### src/rtl/uart_pkg.sv
// Shared definitions for the parametrised UART receiver.
// Latency: n/a (types, constants and a pure function only).
// Backpressure: n/a.
package uart_pkg;

    typedef enum logic [2:0] {
        S_IDLE,
        S_START,
        S_DATA,
        S_PARITY,
        S_STOP
    } rx_state_t;

    localparam int PAR_NONE = 0;
    localparam int PAR_ODD  = 1;
    localparam int PAR_EVEN = 2;

    // 2-of-3 majority used to de-noise each bit around its centre.
    function automatic logic maj3(input logic a, input logic b, input logic c);
        return (a & b) | (a & c) | (b & c);
    endfunction

endpackage

### src/rtl/uart_rx_sync.sv
// Input synchroniser for the async serial line, with falling-edge detect.
// Latency: STAGES clocks from din to rx; fall is combinational on the last two flops.
// Backpressure: none, free-running.
//   clk   in   system clock
//   rst_n in   synchronous active-low reset (flops reset to idle-high)
//   din   in   async serial line
//   rx    out  synchronised line
//   fall  out  rx is 1 and the stage before it is 0 (start edge about to appear on rx)
module uart_rx_sync #(
    parameter int STAGES = 3
) (
    input  logic clk,
    input  logic rst_n,
    input  logic din,
    output logic rx,
    output logic fall
);

    logic [STAGES-1:0] s;

    always_ff @(posedge clk) begin
        if (!rst_n) begin
            s <= '1;
        end else begin
            s <= {s[STAGES-2:0], din};
        end
    end

    assign rx   = s[STAGES-1];
    assign fall = s[STAGES-1] & ~s[STAGES-2];

endmodule

### src/rtl/uart_rx_param.sv
// Parametrised UART receiver: majority-voted sampling, parity/framing/break/overrun flags.
// Latency: dout_vld rises SYNC_STAGES-1 + (frame bits before last stop)*CLK_DIV + CLK_DIV/2 + 2 clocks after din falls.
// Backpressure: dout/flags held until dout_rdy; a frame completing while unaccepted is dropped with overrun_err.
//   clk, rst_n        system clock, synchronous active-low reset
//   din               async serial line, idle high
//   dout, dout_vld    received word and its valid; dout_rdy accepts it
//   parity_err, frame_err, brk_det  flags belonging to the current dout
//   overrun_err       1-cycle pulse when a finished word is dropped
//   busy              receiver is inside a frame
module uart_rx_param #(
    parameter int CLK_DIV     = 217,
    parameter int DATA_BITS   = 8,
    parameter int PARITY      = 0,
    parameter int STOP_BITS   = 1,
    parameter int SYNC_STAGES = 3
) (
    input  logic                 clk,
    input  logic                 rst_n,
    input  logic                 din,
    output logic [DATA_BITS-1:0] dout,
    output logic                 dout_vld,
    input  logic                 dout_rdy,
    output logic                 parity_err,
    output logic                 frame_err,
    output logic                 brk_det,
    output logic                 overrun_err,
    output logic                 busy
);
    import uart_pkg::*;

    localparam int CW  = $clog2(CLK_DIV);
    localparam int BW  = $clog2(DATA_BITS + 1);
    localparam int MID = CLK_DIV / 2;

    localparam logic [CW-1:0] CNT_LAST = CW'(CLK_DIV - 1);
    localparam logic [CW-1:0] CNT_S0   = CW'(MID - 1);
    localparam logic [CW-1:0] CNT_S1   = CW'(MID);
    localparam logic [CW-1:0] CNT_DEC  = CW'(MID + 1);
    localparam logic [BW-1:0] BIT_LAST  = BW'(DATA_BITS - 1);
    localparam logic [BW-1:0] STOP_LAST = BW'(STOP_BITS - 1);

    logic                 rx;
    logic                 fall;
    rx_state_t            state;
    logic [CW-1:0]        cnt;
    logic [BW-1:0]        bitn;
    logic                 samp0;
    logic                 samp1;
    logic [DATA_BITS-1:0] shreg;
    logic                 perr_q;
    logic                 ferr_q;
    logic                 any_one;
    logic [CW-1:0]        idle_cnt;
    logic                 armed;

    logic bit_val;
    logic frame_done;
    logic ferr_now;

    uart_rx_sync #(.STAGES(SYNC_STAGES)) u_sync (
        .clk  (clk),
        .rst_n(rst_n),
        .din  (din),
        .rx   (rx),
        .fall (fall)
    );

    // Third sample is the live rx at the decision count.
    assign bit_val    = maj3(samp0, samp1, rx);
    assign frame_done = (state == S_STOP) && (cnt == CNT_DEC) && (bitn == STOP_LAST);
    assign ferr_now   = ferr_q | ~bit_val;
    assign busy       = (state != S_IDLE);

    // Arming: the line must sit high for a full bit time before a start edge counts.
    // A frame ending in a framing error (including a break) disarms until that happens again.
    always_ff @(posedge clk) begin
        if (!rst_n) begin
            armed    <= 1'b0;
            idle_cnt <= '0;
        end else if (frame_done && ferr_now) begin
            armed    <= 1'b0;
            idle_cnt <= '0;
        end else if (!rx) begin
            idle_cnt <= '0;
        end else if (idle_cnt == CNT_LAST) begin
            armed <= 1'b1;
        end else begin
            idle_cnt <= idle_cnt + 1'b1;
        end
    end

    always_ff @(posedge clk) begin
        if (!rst_n) begin
            state       <= S_IDLE;
            cnt         <= '0;
            bitn        <= '0;
            samp0       <= 1'b0;
            samp1       <= 1'b0;
            shreg       <= '0;
            perr_q      <= 1'b0;
            ferr_q      <= 1'b0;
            any_one     <= 1'b0;
            dout        <= '0;
            dout_vld    <= 1'b0;
            parity_err  <= 1'b0;
            frame_err   <= 1'b0;
            brk_det     <= 1'b0;
            overrun_err <= 1'b0;
        end else begin
            overrun_err <= 1'b0;
            if (dout_vld && dout_rdy) begin
                dout_vld <= 1'b0;
            end
            if (state != S_IDLE) begin
                cnt <= (cnt == CNT_LAST) ? '0 : cnt + 1'b1;
            end
            if (cnt == CNT_S0) begin
                samp0 <= rx;
            end
            if (cnt == CNT_S1) begin
                samp1 <= rx;
            end

            case (state)
                S_IDLE: begin
                    if (fall && armed) begin
                        state   <= S_START;
                        cnt     <= '0;
                        bitn    <= '0;
                        perr_q  <= 1'b0;
                        ferr_q  <= 1'b0;
                        any_one <= 1'b0;
                    end
                end
                S_START: begin
                    if (cnt == CNT_DEC && bit_val) begin
                        state <= S_IDLE;            // start bit not really low: glitch
                    end else if (cnt == CNT_LAST) begin
                        state <= S_DATA;
                    end
                end
                S_DATA: begin
                    if (cnt == CNT_DEC) begin
                        shreg   <= {bit_val, shreg[DATA_BITS-1:1]};
                        any_one <= any_one | bit_val;
                    end
                    if (cnt == CNT_LAST) begin
                        if (bitn == BIT_LAST) begin
                            bitn  <= '0;
                            state <= (PARITY != PAR_NONE) ? S_PARITY : S_STOP;
                        end else begin
                            bitn <= bitn + 1'b1;
                        end
                    end
                end
                S_PARITY: begin
                    if (cnt == CNT_DEC) begin
                        perr_q  <= (^shreg ^ bit_val) != (PARITY == PAR_ODD);
                        any_one <= any_one | bit_val;
                    end
                    if (cnt == CNT_LAST) begin
                        state <= S_STOP;
                    end
                end
                S_STOP: begin
                    if (cnt == CNT_DEC) begin
                        if (bitn == STOP_LAST) begin
                            // Leave at the last decision so a new start edge may
                            // land in the second half of the stop bit.
                            state <= S_IDLE;
                            if (!dout_vld || dout_rdy) begin
                                dout       <= shreg;
                                dout_vld   <= 1'b1;
                                parity_err <= perr_q;
                                frame_err  <= ferr_now;
                                brk_det    <= ~(any_one | bit_val);
                            end else begin
                                overrun_err <= 1'b1;
                            end
                        end else begin
                            ferr_q  <= ferr_now;
                            any_one <= any_one | bit_val;
                        end
                    end else if (cnt == CNT_LAST) begin
                        bitn <= bitn + 1'b1;
                    end
                end
                default: state <= S_IDLE;
            endcase
        end
    end

endmodule

### config.mk
export PLATFORM = ihp-sg13g2
export DESIGN_NAME = uart_rx_param
export DESIGN_NICKNAME = d
export VERILOG_FILES = /design/src/rtl/uart_pkg.sv /design/src/rtl/uart_rx_sync.sv /design/src/rtl/uart_rx_param.sv
export SDC_FILE = /design/constraint.sdc
export NUM_CORES = 1
export LEC_CHECK = 0
export ABC_AREA = 1
export BUFFER_PORTS_ARGS = -buffer_cell sg13g2_buf_2
export CAP_MARGIN = 20
export CORE_MARGIN = 25
export CORE_UTILIZATION = 54
export CTS_CLUSTER_SIZE = 7
export DETAILED_ROUTE_END_ITERATION = 12
export GPL_TIMING_DRIVEN = 0
export PLACE_DENSITY_LB_ADDON = 0.2
export RECOVER_POWER = 50
export SKIP_CTS_REPAIR_TIMING = 1
export SYNTH_ARGS = -nofsm -noshare
export SYNTH_HDL_FRONTEND = slang
export SYNTH_HIERARCHICAL = 1
export SYNTH_SLANG_ARGS = --single-unit
### constraint.sdc
create_clock -name clk -period 1.2 [get_ports clk]
set_input_delay 0.06 -clock clk [delete_from_list [all_inputs] [get_ports clk]]
set_output_delay 0.06 -clock clk [all_outputs]
set_load 0.01 [all_outputs]
# ---- After elaboration in Yosys (flattened, before gate mapping)
# Cells that the tools add are included.
dict set report totals {
  regBits 53
  input_bits 4
  output_inout_bits 14
  wordCells 120
}
dict set report classes {
  addsub 3
  eq_ne 22
  n_mux 35
  n_bitwise 14
  reduce_logical 28
}
# operator n
set ops {}
lappend ops {{$mux 8} 4}
lappend ops {{$eq 8x7->1 const B} 3}
lappend ops {{$mux 3} 8}
lappend ops {{$mux 4} 5}
lappend ops {{$add 8x1->8 const B} 2}
lappend ops {{$eq 8x8->1 const B} 2}
lappend ops {{$pmux 3 s5} 1}
lappend ops {{$ne 2x2->1 const B} 7}
lappend ops {{$mux 1} 13}
lappend ops {{$pmux 4 s3} 1}
lappend ops {{$reduce_and 4->1} 3}
lappend ops {{$reduce_and 5->1} 2}
lappend ops {{$reduce_bool 3->1} 3}
lappend ops {{$ne 2x1->1 const B} 4}
lappend ops {{$reduce_xor 8->1} 1}
lappend ops {{$reduce_and 7->1} 1}
lappend ops {{$eq 3x2->1 const B} 2}
lappend ops {{$logic_and 1x1->1} 6}
lappend ops {{$not 1->1} 5}
lappend ops {{$add 4x1->4 const B} 1}
lappend ops {{$and 1x1->1} 4}
lappend ops {{$eq 4x3->1 const B} 1}
lappend ops {{$logic_not 4->1} 1}
lappend ops {{$or 1x1->1} 4}
lappend ops {{other kinds (14)} 18}

# ---- Depth between registers and ports, before layout
# Gate-level depths: netlist of the first run.
dict set report depth {
  word_depth 8
  mapped_depth 11
}

# ---- Modules after synthesis
# Netlist of the first run, hierarchy kept.
# mod instances cells_per_inst area_each_um2
set modules_own_cells {}
lappend modules_own_cells {uart_rx_param 1 301 4624.8}
lappend modules_own_cells {uart_rx_sync 1 12 226.8}

# ---- Worst setup path before layout of the first run
# No wires, ideal clock.
dict set report synth_path {
  path_type {register to register}
  from {register cnt[6]}
  to {register dout[7]}
  setup_time_ns 0.122
  t_arrival_ns 0.989
  required_time_ns 1.078
  slack_ns 0.090
  path_stages_with_launch 10
  path_buffers 1
  period_less_slack_ns 1.110
  cell_sequence {dfrbpq_1 -> nand2_2 -> nor3_2 -> nand3b_1 -> nor2_2 -> nand2_2 -> inv_8 -> buf_16 -> o21ai_1 -> a21oi_2}
}
dict set report synth_between {
  elab_chain_cells 2
}
# item line
set synth_lines {}
lappend synth_lines {{start: declaration} uart_rx_param.sv:45} ;# logic [CW-1:0] cnt;
lappend synth_lines {{start signal: assignment} uart_rx_param.sv:115} ;# cnt <= (cnt == CNT_LAST) ? '0 : cnt + 1'b1;
lappend synth_lines {{$eq 8x7->1} uart_rx_param.sv:166} ;# if (cnt == CNT_DEC) begin
lappend synth_lines {{$reduce_and 4->1 (no line)} --}
lappend synth_lines {{end signal: assignment} uart_rx_param.sv:172} ;# dout <= shreg;
lappend synth_lines {{end: declaration} uart_rx_param.sv:20} ;# output logic [DATA_BITS-1:0] dout,
# Every way passes these cells.
# A chain may end at the register's enable or synchronous reset.

# ---- Worst setup path after layout of the first run
dict set report layout_path {
  from {register cnt[4]}
  to {register dout[7]}
}
# The elaborated chain is that of the path after synthesis.

==> results.txt, run 1 <==
----------------------------------------------------
[STA]
  Setup total negative slack ... -1.22 ns
  Worst-margin pin slew ... around 0.19 ns
  Worst hold slack ... roughly 0.055 ns
  Number of max-fanout violations in the final report ... 0
  Top achievable clock speed ... roughly 740 MHz
  Max transition margin ... 0.925
  Worst setup slack after layout ... -0.156 ns
  Final Cycle Share ... 1.13
  Final setup vio count ... 21
  Worst Skew ... 0.00472 ns
  Fin. Hold Viols ... 0
  Slew Viols, Final ... 0
  Final period demand of the worst path ... ~1.4 ns
  Unrepaired setup endpoints after global routing ... true

[Floorplan]
  Effective utilization at floorplan ... 0.568
  I/O pin total ... 18
  Die footprint ... 21000 sq um
  Horizontal die dimension ... ~140 microns
  Core footprint ... approximately 8500 sq um
  Number of rows created at floorplan ... 24
  Vertical die dimension ... between 100 and 150 microns
  Num tapcells ... 0

[Critical path]
  Number of cells on the critical path ... 12
  Critical path buffers and inverters ... 5
  Dominant cell type by count on the critical path ... sg13g2_buf_16
  Critical Path Max Stage Delay ... 0.20 ns
  Critical path's top delay family ... simple AND/OR/NAND/NOR gates
  Crit-path cells ... inv_4 -> nand2_2 -> nor3_2 -> nand3b_1 -> nor2_2 -> nand2_2 -> inv_8 -> buf_16 -> buf_16 -> buf_16 -> o21ai_1 -> a21oi_2
  CP max-delay cell ... sg13g2_dfrbpq_2
  Endpoint of the worst setup timing path ... dout[7]$_SDFFE_PN0P_
  R2r setup slk ... -0.16 ns
  Destination of the worst register-to-register timing path ... dout[7]$_SDFFE_PN0P_
  Arrival @ worst endpoint ... about 1.5 ns
  Worst EP required ... between 1 and 1.5 ns
  Beginning of the critical path ... cnt[4]$_SDFF_PN0_
  CP startpoint kind ... flip-flop
  Worst setup EP type ... flip-flop
  Worst setup path class ... reg2reg
  Highest fanout seen on the critical path ... 8
  Reg2reg path depth ... 12
  Source of the worst register-to-register timing path ... cnt[4]$_SDFF_PN0_

[Logic synthesis]
  Count of distinct cell types in the synthesized netlist ... 32
  Mux cell area share after synthesis ... 0
  Number of standard cells after synthesis ... between 300 and 400
  Compound-cell area share of the yosys netlist ... 0.142
  Predominant post-synthesis flop cell ... sg13g2_dfrbpq_1
  Count of warnings emitted by yosys ... 4
  XOR/XNOR Fraction of Synth Area ... 0.0299
  Area of the mapped netlist ... a little under 5000 sq um
  Biggest area contributors in the synthesized netlist ... sg13g2_dfrbpq_1, sg13g2_a21oi_1, sg13g2_nand2_1, sg13g2_o21ai_1, sg13g2_nor2_1
  Average cell area after synthesis ... around 16 sq um
  Yosys top cell area share ... 0.535
  Basic-gate share of the synthesized area counting and, or, nand and nor cells ... 0.207
  Number of register bits inferred by synthesis ... 53
  Post-synthesis cell type with the largest combined area ... sg13g2_dfrbpq_1
  Seq/Total Area, Yosys ... 0.535
  Main combinational cell family by area after synthesis ... simple AND/OR/NAND/NOR gates

[Route]
  Vias after detailed routing ... about 2300
  Initial drt markers ... between 100 and 150
  Count of TritonRoute iterations in the first routing pass ... 4
  Remaining DRCs ... 0
  Number of vias per cell after detailed routing ... between 5 and 6
  Final wirelength ... roughly 8400 microns
  Wirelength per Cell ... 19.0 microns
  Final ANT Viol Nets ... 0

[CTS]
  Worst skew pair latency ... between 0.2 and 0.25 ns
  Clock input transition at the sequential cells of the worst setup and hold paths ... roughly 0.05 ns
  CTS tree ... built
  Number of buffers created by CTS ... 9
  Clock tree buffer depth ... 2
  CTS H-Tree Depth ... 3
  Clk sink count ... 53
  Buffer cell driving the clock tree root ... sg13g2_buf_4

[Global routing]
  Number of global-route vias before repair ... ~2200
  Global routing usage on Metal2 ... 0.128
  Metal3 capacity usage during global routing ... 0.0816
  GRT Total Usage ... 0.0510
  Overflow left after global routing ... 0
  Pin count of the biggest net entering global routing ... 9
  Antenna violations before repair ... 0
  Metal4 global-route usage ... 0
  Wire length of the first global-routing pass ... ~13000 microns
  GRT busiest layer ... Metal2

[Pwr]
  VDD IR-drop max ... 6.22 mV
  Total power density per cell area ... about 700 nW/um^2
  Final Total Pwr ... approximately 0.0043 W
  Leakage power ... 182 nW

[Placement]
  Count of buffers from port buffering ... 17
  Final weighted congestion of routability-driven global placement ... about 0.46
  Detailed placement HPWL ... ~5800 microns
  Worst setup slack after placement ... -0.542 ns

[Layout]
  Most common library cell in the layout ignoring fill and taps ... sg13g2_buf_1
  Fraction of final layout cells with drive strength greater than 1 ... 0.165
  Ant. Diodes ... 0
  Top library cells by usage in the layout, fill and taps aside ... sg13g2_buf_1, sg13g2_tiehi, sg13g2_dfrbpq_1, sg13g2_inv_1, sg13g2_nand2_1
  Area Overhead vs Synth ... 25.7%
  Nets@finish ... 446

[Outcome]
  Run status ... finished with violations
  Violated checks ... setup timing

[Min path]
  Worst hold-check path type ... in2reg

[Job]
  Max-cap violation count ... 0

----------------------------------------------------
## synth_stat cells, types with 4 or more instances
library cell     number
sg13g2_dfrbpq_1      53
sg13g2_inv_1         41
sg13g2_nand2_1       41
sg13g2_a21oi_1       35
sg13g2_nor2_1        32
sg13g2_o21ai_1       31
sg13g2_nor3_1        12
sg13g2_nand3_1        8
sg13g2_xnor2_1        7
sg13g2_inv_2          6
sg13g2_nand2_2        6
sg13g2_nor2b_1        5
sg13g2_nand2b_1       4
## state kept, by name (all words and copies together) (netlist names), 3 cells and up
register,flops
shreg,8
bitn,4
cnt,8
state,3
idle_cnt,8
u_sync/s,3
dout,8
## through the flow
step | std cells | area, sq um | util
2_1_floorplan | 364 | 5220 | -
3_3_place_gp | 381 | 5380 | 0.630
3_5_place_dp | 388 | 5430 | 0.636
4_1_cts | 400 | 5570 | 0.653
5_1_grt | 443 | 6100 | 0.714
6_report | 443 | 6100 | 0.714
## cell type report
class	count	area (sq um)
Clock buffer	9	131
Buffer	6	105
Fill cell	426	2440
Multi-Input combinational cell	203	1920
Sequential cell	53	2610
Clock inverter	3	16.3
Inverter	49	307
Tie cell	53	385
Timing Repair Buffer	67	622
## how the worst min path moves through the flow
stage,slack (ns),end,cells after the start,from
floorplan,0.13,u_sync/s[0]$_SDFF_PN1_,1,rst_n
global placement,0.21,u_sync/s[0]$_SDFF_PN1_,3,din
detailed placement,0.22,u_sync/s[0]$_SDFF_PN1_,3,din
CTS,-0.03,u_sync/s[0]$_SDFF_PN1_,3,din
global route,0.06,overrun_err$_SDFF_PN0_,3,dout_rdy
finish,0.05,overrun_err$_SDFF_PN0_,3,dout_rdy
## tightest hold or removal path, cell delays in order
cell,delay (ns)
sg13g2_buf_2,0.05
sg13g2_nand2b_1,0.10
sg13g2_nor3_1,0.05
## power by group
group	switching (W)	internal (W)
clock network	0.000378	0.000284
registers	0.0000741	0.00253
logic	0.000628	0.000365
## layer usage
| layer | share of wire | vias up | wire length [microns] |
|---|---|---|---|
| Metal2 | 0.55 | 1001 | 4610 |
| Metal1 | - | 1260 | - |
| Metal4 | 0.042 | 0 | 354 |
| Metal3 | 0.41 | 67 | 3440 |
| Metal5 | 0 | - | 0 |
## kinds of logic (layout without fill, tap and decap cells)
group / count (synthesis) / in the layout
XOR/XNOR: 10 / 10
flip-flops: 53 / 53
other: 2 / 53
AND/OR/NAND/NOR: 120 / 120
buffers and inverters: 55 / 134
AO/OA/AOI/OAI: 73 / 73
No activity file was read; power rests on OpenSTA's default activity.
==> run 2, diff against run 1 <==
Settings changed: ABC_AREA 1 to unset.
==> run 2 against run 1 <==
  * The run still ends with setup timing unresolved
  * Maximum frequency down 1.4%
  * Cell area up 2.6%
  * Clock skew up 0.0032 ns
  * Via count decreased by 0.21%
  * Clock-buffer cell count unchanged
  * Cell count decreased by 7.4%
  * Sequential cell count unchanged
  * Worst setup slack got worse by 0.019 ns
  * Largest cell class unchanged
  * Highest routed layer unchanged
==> results.txt, run 2 <==
----------------------------------------------------
[STA]
  Final period demand of the worst path ... 1.37 ns (+0.0186 ns)
  Setup total negative slack ... -2.74 ns (-1.52 ns)
  Worst-margin pin slew ... 0.229 ns (+0.0405 ns)
  Max transition margin ... 0.909 (-0.0161)
  Final setup vio count ... 20 (-4.8%)
  Fin. Hold Viols ... 0 (unchanged)
  Slew Viols, Final ... 0 (unchanged)
  Worst Skew ... 0.00789 ns (+0.00318 ns)
  Final Cycle Share ... 1.15 (+0.0155)
  Number of max-fanout violations in the final report ... 0 (unchanged)
  Worst setup slack after layout ... -0.175 ns (-0.0186 ns)
  Top achievable clock speed ... 727 MHz (-1.4%)
  Unrepaired setup endpoints after global routing ... true

[Floorplan]
  I/O pin total ... 18 (unchanged)
  Vertical die dimension ... 146 microns (+1.0%)
  Effective utilization at floorplan ... 0.554 (-0.0143)
  Die footprint ... 21400 sq um (+2.0%)
  Core footprint ... 9030 sq um (+5.8%)
  Num tapcells ... 0 (unchanged)
  Horizontal die dimension ... 146 microns (+1.0%)
  Number of rows created at floorplan ... 25 (+4.2%)

[Critical path]
  Critical Path Max Stage Delay ... 0.26 ns (+0.06 ns)
  Worst setup EP type ... flip-flop
  Arrival @ worst endpoint ... 1.50 ns (+0.04 ns)
  Highest fanout seen on the critical path ... 6 (-2)
  Critical path's top delay family ... simple AND/OR/NAND/NOR gates
  CP max-delay cell ... sg13g2_and4_2
  Dominant cell type by count on the critical path ... sg13g2_buf_8
  Worst setup path class ... reg2reg
  Worst EP required ... 1.33 ns (+0.02 ns)
  Critical path buffers and inverters ... 2 (-3)
  Crit-path cells ... nand3b_1 -> nor3_2 -> and4_2 -> buf_8 -> buf_8 -> mux2_2 -> and2_1
  CP startpoint kind ... flip-flop

[Logic synthesis]
  Predominant post-synthesis flop cell ... sg13g2_dfrbpq_1
  Biggest area contributors in the synthesized netlist ... sg13g2_dfrbpq_1, sg13g2_a21oi_1, sg13g2_mux2_1, sg13g2_nand2b_1, sg13g2_nand2_1
  Number of standard cells after synthesis ... 290 (-7.3%)
  Count of distinct cell types in the synthesized netlist ... 37 (+16%)
  Seq/Total Area, Yosys ... 0.519 (-0.0161)
  Average cell area after synthesis ... 17.2 sq um (+11%)
  Yosys top cell area share ... 0.519 (-0.0161)
  Count leader, synth ... sg13g2_dfrbpq_1
  Ranking of synthesized cells by instance count ... sg13g2_dfrbpq_1, sg13g2_a21oi_1, sg13g2_nand2_1, sg13g2_nand2b_1, sg13g2_nor2_1
  Count of warnings emitted by yosys ... 4 (unchanged)
  Area of the mapped netlist ... 5000 sq um (+3.1%)
  Number of register bits inferred by synthesis ... 53 (unchanged)
  Post-synthesis cell type with the largest combined area ... sg13g2_dfrbpq_1

[CTS]
  Worst skew pair latency ... 0.24 ns (about the same)
  Clk sink count ... 53 (unchanged)
  CTS H-Tree Depth ... 3 (unchanged)
  Clock tree buffer depth ... 2 (unchanged)
  CTS tree ... built
  Buffer cell driving the clock tree root ... sg13g2_buf_4
  Clock input transition at the sequential cells of the worst setup and hold paths ... 0.05 ns (about the same)
  Number of buffers created by CTS ... 9 (unchanged)

[Placement]
  Worst setup slack after placement ... -0.494 ns (+0.0483 ns)
  Detailed placement HPWL ... 6190 microns (+6.6%)
  Final weighted congestion of routability-driven global placement ... 0.500 (+7.6%)
  Count of buffers from port buffering ... 17 (unchanged)
  Post-Place Cell Area ... 5630 sq um (+3.7%)

[Route]
  Wirelength per Cell ... 21.2 microns (+12%)
  Amount of wire on Metal4 after detailed routing ... 388 microns (+9.6%)
  Top layer reached by signal wires ... Metal4
  Total routed wire length on the Metal2 layer ... 4640 microns (+0.69%)
  Remaining DRCs ... 0 (unchanged)
  Count of TritonRoute iterations in the first routing pass ... 4 (unchanged)
  Final ANT Viol Nets ... 0 (unchanged)
  Number of vias per cell after detailed routing ... 5.67 (+7.8%)
  Initial drt markers ... 162 (+17%)
  Final wirelength ... 8670 microns (+3.2%)
  Vias after detailed routing ... 2323 (-0.21%)
  Metal3 wirelength from detailed routing ... 3650 microns (+6.0%)

[Pwr]
  P_sw ... 0.000444 W (-59%)
  Sequential share of power ... 0.764 (+0.153)
  Leakage power ... 207 nW (+14%)
  Pint ... 0.00269 W (-15%)
  Gate power share ... 0.022 (-0.211)
  Final Total Pwr ... 0.00313 W (-26%)
  Total power density per cell area ... 500 nW/um^2 (-28%)
  Switching part of the total ... 0.142 (-0.112)
  Clock share of power ... 0.215 (+0.059)
  VDD IR-drop max ... 5.60 mV (-9.9%)

[Global routing]
  GRT Total Usage ... 0.0540 (+0.00297)
  Overflow left after global routing ... 0 (unchanged)
  Number of global-route vias before repair ... 2240 (+0.36%)
  Wire length of the first global-routing pass ... 13300 microns (+5.5%)
  Pin count of the biggest net entering global routing ... 9 (unchanged)
  Antenna violations before repair ... 0 (unchanged)

[Outcome]
  Violated checks ... setup timing
  Run status ... finished with violations

[Min path]
  Worst hold-check path type ... in2reg

[Layout]
  Area Overhead vs Synth ... 25.1%
  Core Util, Final ... 0.693 (-0.0212)
  Nets@finish ... 413 (-7.4%)
  Total of fill cells in the finished design ... 436 (+2.3%)
  Design area ... 6260 sq um (+2.6%)
  Most common library cell in the layout ignoring fill and taps ... sg13g2_tiehi
  Ant. Diodes ... 0 (unchanged)
  Fraction of final layout cells with drive strength greater than 1 ... 0.151 (-0.0136)
  Top library cells by usage in the layout, fill and taps aside ... sg13g2_tiehi, sg13g2_dfrbpq_1, sg13g2_buf_1, sg13g2_a21oi_1, sg13g2_nand2_1

[Job]
  Max-cap violation count ... 0 (unchanged)

----------------------------------------------------
[run 2: cell count changes after synthesis, sizes merged, moves of 8 or more]
cell,before,now
mux2,0,11
and2,0,16
nand2b,4,20
nand3b,2,10
o21ai,31,13
nor2,35,19
inv,49,8
nor4,1,9
nand2,47,23
[run 2: stage by stage]
| stage | hold slack, ns | cells |
|---|---|---|
| floorplan | 0.133 | 341 |
| global placement | 0.226 | 358 |
| detailed placement | 0.229 | 372 |
| CTS | -0.0254 | 384 |
| global route | 0.0263 | 410 |
| finish | 0.0387 | 410 |
[run 2: worst min-delay path, cell delays in order]
cell             delay (ns)
sg13g2_buf_2           0.05
sg13g2_nand2b_1        0.09
sg13g2_nor3_1          0.04
[run 2: final cells by class]
type	instances	area, sq um	share of cell area
sequential	53	2610	0.416
multi-input combinational	214	2250	0.360
buffer	10	131	0.0209
clock buffer	9	131	0.0209
timing repair buffer	60	689	0.110
tie	53	385	0.0615
clock inverter	3	16.3	0.00261
inverter	8	47.2	0.00754
[run 2: power groups by stage]
stage / registers (W) / logic [W] / clock network (W)
2_1_floorplan: 0.00242 / 0.0000409 / 0
3_3_place_gp: 0.00242 / 0.0000543 / 0
3_5_place_dp: 0.00242 / 0.0000606 / 0
4_1_cts: 0.00239 / 0.0000609 / 0.000690
5_1_grt: 0.00239 / 0.0000791 / 0.000766
6_report: 0.00239 / 0.0000684 / 0.000672
[run 2: kinds of logic (layout without fill, tap and decap cells)]
family / Yosys count / in the layout / synth area share
flops: 53 / 53 / 0.519
simple gates: 139 / 139 / 0.264
xor+xnor: 14 / 14 / 0.0406
mux: 11 / 11 / 0.0403
compound gates: 50 / 50 / 0.0939
buf+inv: 21 / 90 / 0.0392
other cells: 2 / 53 / 0.00290
[run 2: layer usage]
layer	GRT usage	up-vias
Metal1	-	1238
Metal2	0.137	1014
Metal3	0.0850	71
Metal4	0	0
Metal5	0	-
[run 2: path summary, 6_finish.rpt]
check	start	to	slack [ns]	depth (start not counted)
max reg2reg	cnt[4]$_SDFF_PN0_	frame_err$_SDFFE_PN0P_	-0.17	7
min reg2reg	u_sync/s[0]$_SDFF_PN1_	u_sync/s[1]$_SDFF_PN1_	0.28	1
min	dout_rdy	overrun_err$_SDFF_PN0_	0.04	3
max	cnt[4]$_SDFF_PN0_	frame_err$_SDFFE_PN0P_	-0.17	7
==> run 3, diff against run 2 <==
==> constraint.sdc (replaced) <==
create_clock -name clk -period 1.2 [get_ports clk]
set_input_delay 0 -clock clk [delete_from_list [all_inputs] [get_ports clk]]
set_output_delay 0 -clock clk [all_outputs]
set_load 0.01 [all_outputs]
==> run 3 against run 2 <==
  * The run still ends with setup timing unresolved
  * Combinational power grew 3.2%
  * Non-clock buffer count is 1 higher
  * Highest routed layer unchanged
  * Largest power group unchanged
  * Total power grew 0.21%
  * Sequential cell count stayed put
==> results.txt, run 3 (synthesis gave the netlist of run 2 again) <==
----------------------------------------------------
[Floorplan]
  Horizontal die dimension ... 146 microns (unchanged)
  Num tapcells ... 0 (unchanged)
  Core footprint ... 9030 sq um (unchanged)
  Number of rows created at floorplan ... 25 (unchanged)
  Effective utilization at floorplan ... 0.554 (unchanged)
  Die footprint ... 21400 sq um (unchanged)
  I/O pin total ... 18 (unchanged)
  Vertical die dimension ... 146 microns (unchanged)

[Critical path]
  Critical path's top delay family ... simple AND/OR/NAND/NOR gates
  R2r setup slk ... -0.18 ns (about the same)
  Worst setup EP type ... flip-flop
  Worst setup path class ... reg2reg
  Critical Path Max Stage Delay ... 0.26 ns (about the same)
  Highest fanout seen on the critical path ... 6 (unchanged)
  Crit-path cells ... nand3b_1 -> nor3_2 -> and4_2 -> buf_8 -> buf_8 -> mux2_2 -> and2_1
  Source of the worst register-to-register timing path ... cnt[4]$_SDFF_PN0_
  Dominant cell type by count on the critical path ... sg13g2_buf_8
  CP startpoint kind ... flip-flop
  Arrival @ worst endpoint ... 1.50 ns (about the same)
  Beginning of the critical path ... cnt[4]$_SDFF_PN0_
  Worst EP required ... 1.33 ns (about the same)
  Critical path buffers and inverters ... 2 (unchanged)
  CP max-delay cell ... sg13g2_and4_2

[Route]
  Vias after detailed routing ... 2325 (+0.086%)
  Final ANT Viol Nets ... 0 (unchanged)
  Count of TritonRoute iterations in the first routing pass ... 4 (unchanged)
  Final wirelength ... 8790 microns (+1.3%)
  Number of vias per cell after detailed routing ... 5.66 (-0.16%)
  Initial drt markers ... 149 (-8.0%)
  Wirelength per Cell ... 21.4 microns (+1.0%)
  Remaining DRCs ... 0 (unchanged)

[Layout]
  Most common library cell in the layout ignoring fill and taps ... sg13g2_tiehi
  Ant. Diodes ... 0 (unchanged)
  Fraction of final layout cells with drive strength greater than 1 ... 0.151 (-0.000368)
  Top library cells by usage in the layout, fill and taps aside ... sg13g2_tiehi, sg13g2_dfrbpq_1, sg13g2_buf_1, sg13g2_a21oi_1, sg13g2_nand2_1
  Nets@finish ... 414 (+0.24%)
  Area Overhead vs Synth ... 25.4%
  Core Util, Final ... 0.695 (+0.00181)

[Pwr]
  VDD IR-drop max ... 5.67 mV (+1.2%)
  Pint ... 0.00269 W (about the same)
  Total power density per cell area ... 500 nW/um^2 (about the same)
  P_sw ... 0.000449 W (+1.2%)
  Gate power share ... 0.023 (about the same)
  Sequential share of power ... 0.762 (-0.002)
  Switching part of the total ... 0.143 (+0.00134)
  Clock share of power ... 0.216 (about the same)
  Leakage power ... 206 nW (-0.38%)

[Outcome]
  Violated checks ... setup timing
  Run status ... finished with violations

[Global routing]
  Number of global-route vias before repair ... 2240 (unchanged)
  GRT Total Usage ... 0.0540 (unchanged)
  Wire length of the first global-routing pass ... 13300 microns (unchanged)
  Overflow left after global routing ... 0 (unchanged)
  Pin count of the biggest net entering global routing ... 9 (unchanged)
  Antenna violations before repair ... 0 (unchanged)

[STA]
  Fin. Hold Viols ... 0 (unchanged)
  Slew Viols, Final ... 0 (unchanged)
  Number of max-fanout violations in the final report ... 0 (unchanged)
  Worst Skew ... 0.00872 ns (+0.000834 ns)
  Final period demand of the worst path ... 1.38 ns (+0.00105 ns)
  Top achievable clock speed ... 727 MHz (about the same)
  Max transition margin ... 0.906 (-0.00222)
  Worst-margin pin slew ... 0.235 ns (+0.00555 ns)
  Setup total negative slack ... -2.77 ns (-0.0303 ns)
  Final setup vio count ... 20 (unchanged)
  Final Cycle Share ... 1.15 (about the same)
  Worst setup slack after layout ... -0.176 ns (-0.00105 ns)
  Worst hold slack ... 0.0331 ns (-0.00562 ns)
  Unrepaired setup endpoints after global routing ... true

[Min path]
  Hold Startpoint ... rst_n
  Worst hold-check path type ... in2reg

[CTS]
  CTS tree ... built
  Clock input transition at the sequential cells of the worst setup and hold paths ... 0.05 ns (about the same)
  Worst skew pair latency ... 0.24 ns (about the same)
  Number of buffers created by CTS ... 9 (unchanged)
  Clk sink count ... 53 (unchanged)
  CTS H-Tree Depth ... 3 (unchanged)
  Clock tree buffer depth ... 2 (unchanged)
  Buffer cell driving the clock tree root ... sg13g2_buf_4

[Placement]
  Final weighted congestion of routability-driven global placement ... 0.500 (unchanged)
  Detailed placement HPWL ... 6190 microns (unchanged)
  Count of buffers from port buffering ... 17 (unchanged)
  Worst setup slack after placement ... -0.494 ns (unchanged)

[Job]
  Max-cap violation count ... 0 (unchanged)

----------------------------------------------------
run 3: per-layer routing:
metal	wire length [microns]	GRT usage	vias up
Metal4	330	0	0
Metal2	4790	0.137	1021
Metal1	-	-	1240
Metal5	0	0	-
Metal3	3670	0.0850	64
run 3: path summary, 6_finish.rpt:
| kind | to | depth (start not counted) |
|---|---|---|
| setup / recovery | frame_err$_SDFFE_PN0P_ | 7 |
| hold / removal | perr_q$_SDFFE_PN0P_ | 4 |
| setup reg to reg | frame_err$_SDFFE_PN0P_ | 7 |
| hold reg to reg | u_sync/s[1]$_SDFF_PN1_ | 1 |
run 3: cell type report:
class	count	area, sq um
multi-input cells	214	2250
clock buffers	9	131
repair buffers	61	706
tie cells	53	385
flip-flops and latches	53	2610
clock inverters	3	16.3
inverters	8	47.2
fillers	436	2750
plain buffers	10	131
run 3: power by group through the flow:
| stage | Combinational [W] | Clock (W) | Sequential, W |
|---|---|---|---|
| final | 0.0000706 | 0.000677 | 0.00239 |
| after global routing | 0.0000818 | 0.000772 | 0.00239 |
| after CTS | 0.0000609 | 0.000690 | 0.00239 |
| after detailed placement | 0.0000606 | 0 | 0.00242 |
| after global placement | 0.0000543 | 0 | 0.00242 |
| after floorplan | 0.0000409 | 0 | 0.00242 |
run 3: tightest hold or removal path, delay by kind of cell:
family | cells | cell delay [ns]
buf+inv | 1 | 0.07
simple gates | 1 | 0.04
compound gates | 1 | 0.04
mux | 1 | 0.09
run 3: per-stage QoR:
stage / cells / instance area (sq um) / total power [W]
floorplan: 341 / 5370 / 0.00246
global placement: 358 / 5530 / 0.00248
detailed placement: 372 / 5630 / 0.00249
CTS: 384 / 5780 / 0.00314
global route: 411 / 6270 / 0.00324
finish: 411 / 6270 / 0.00314
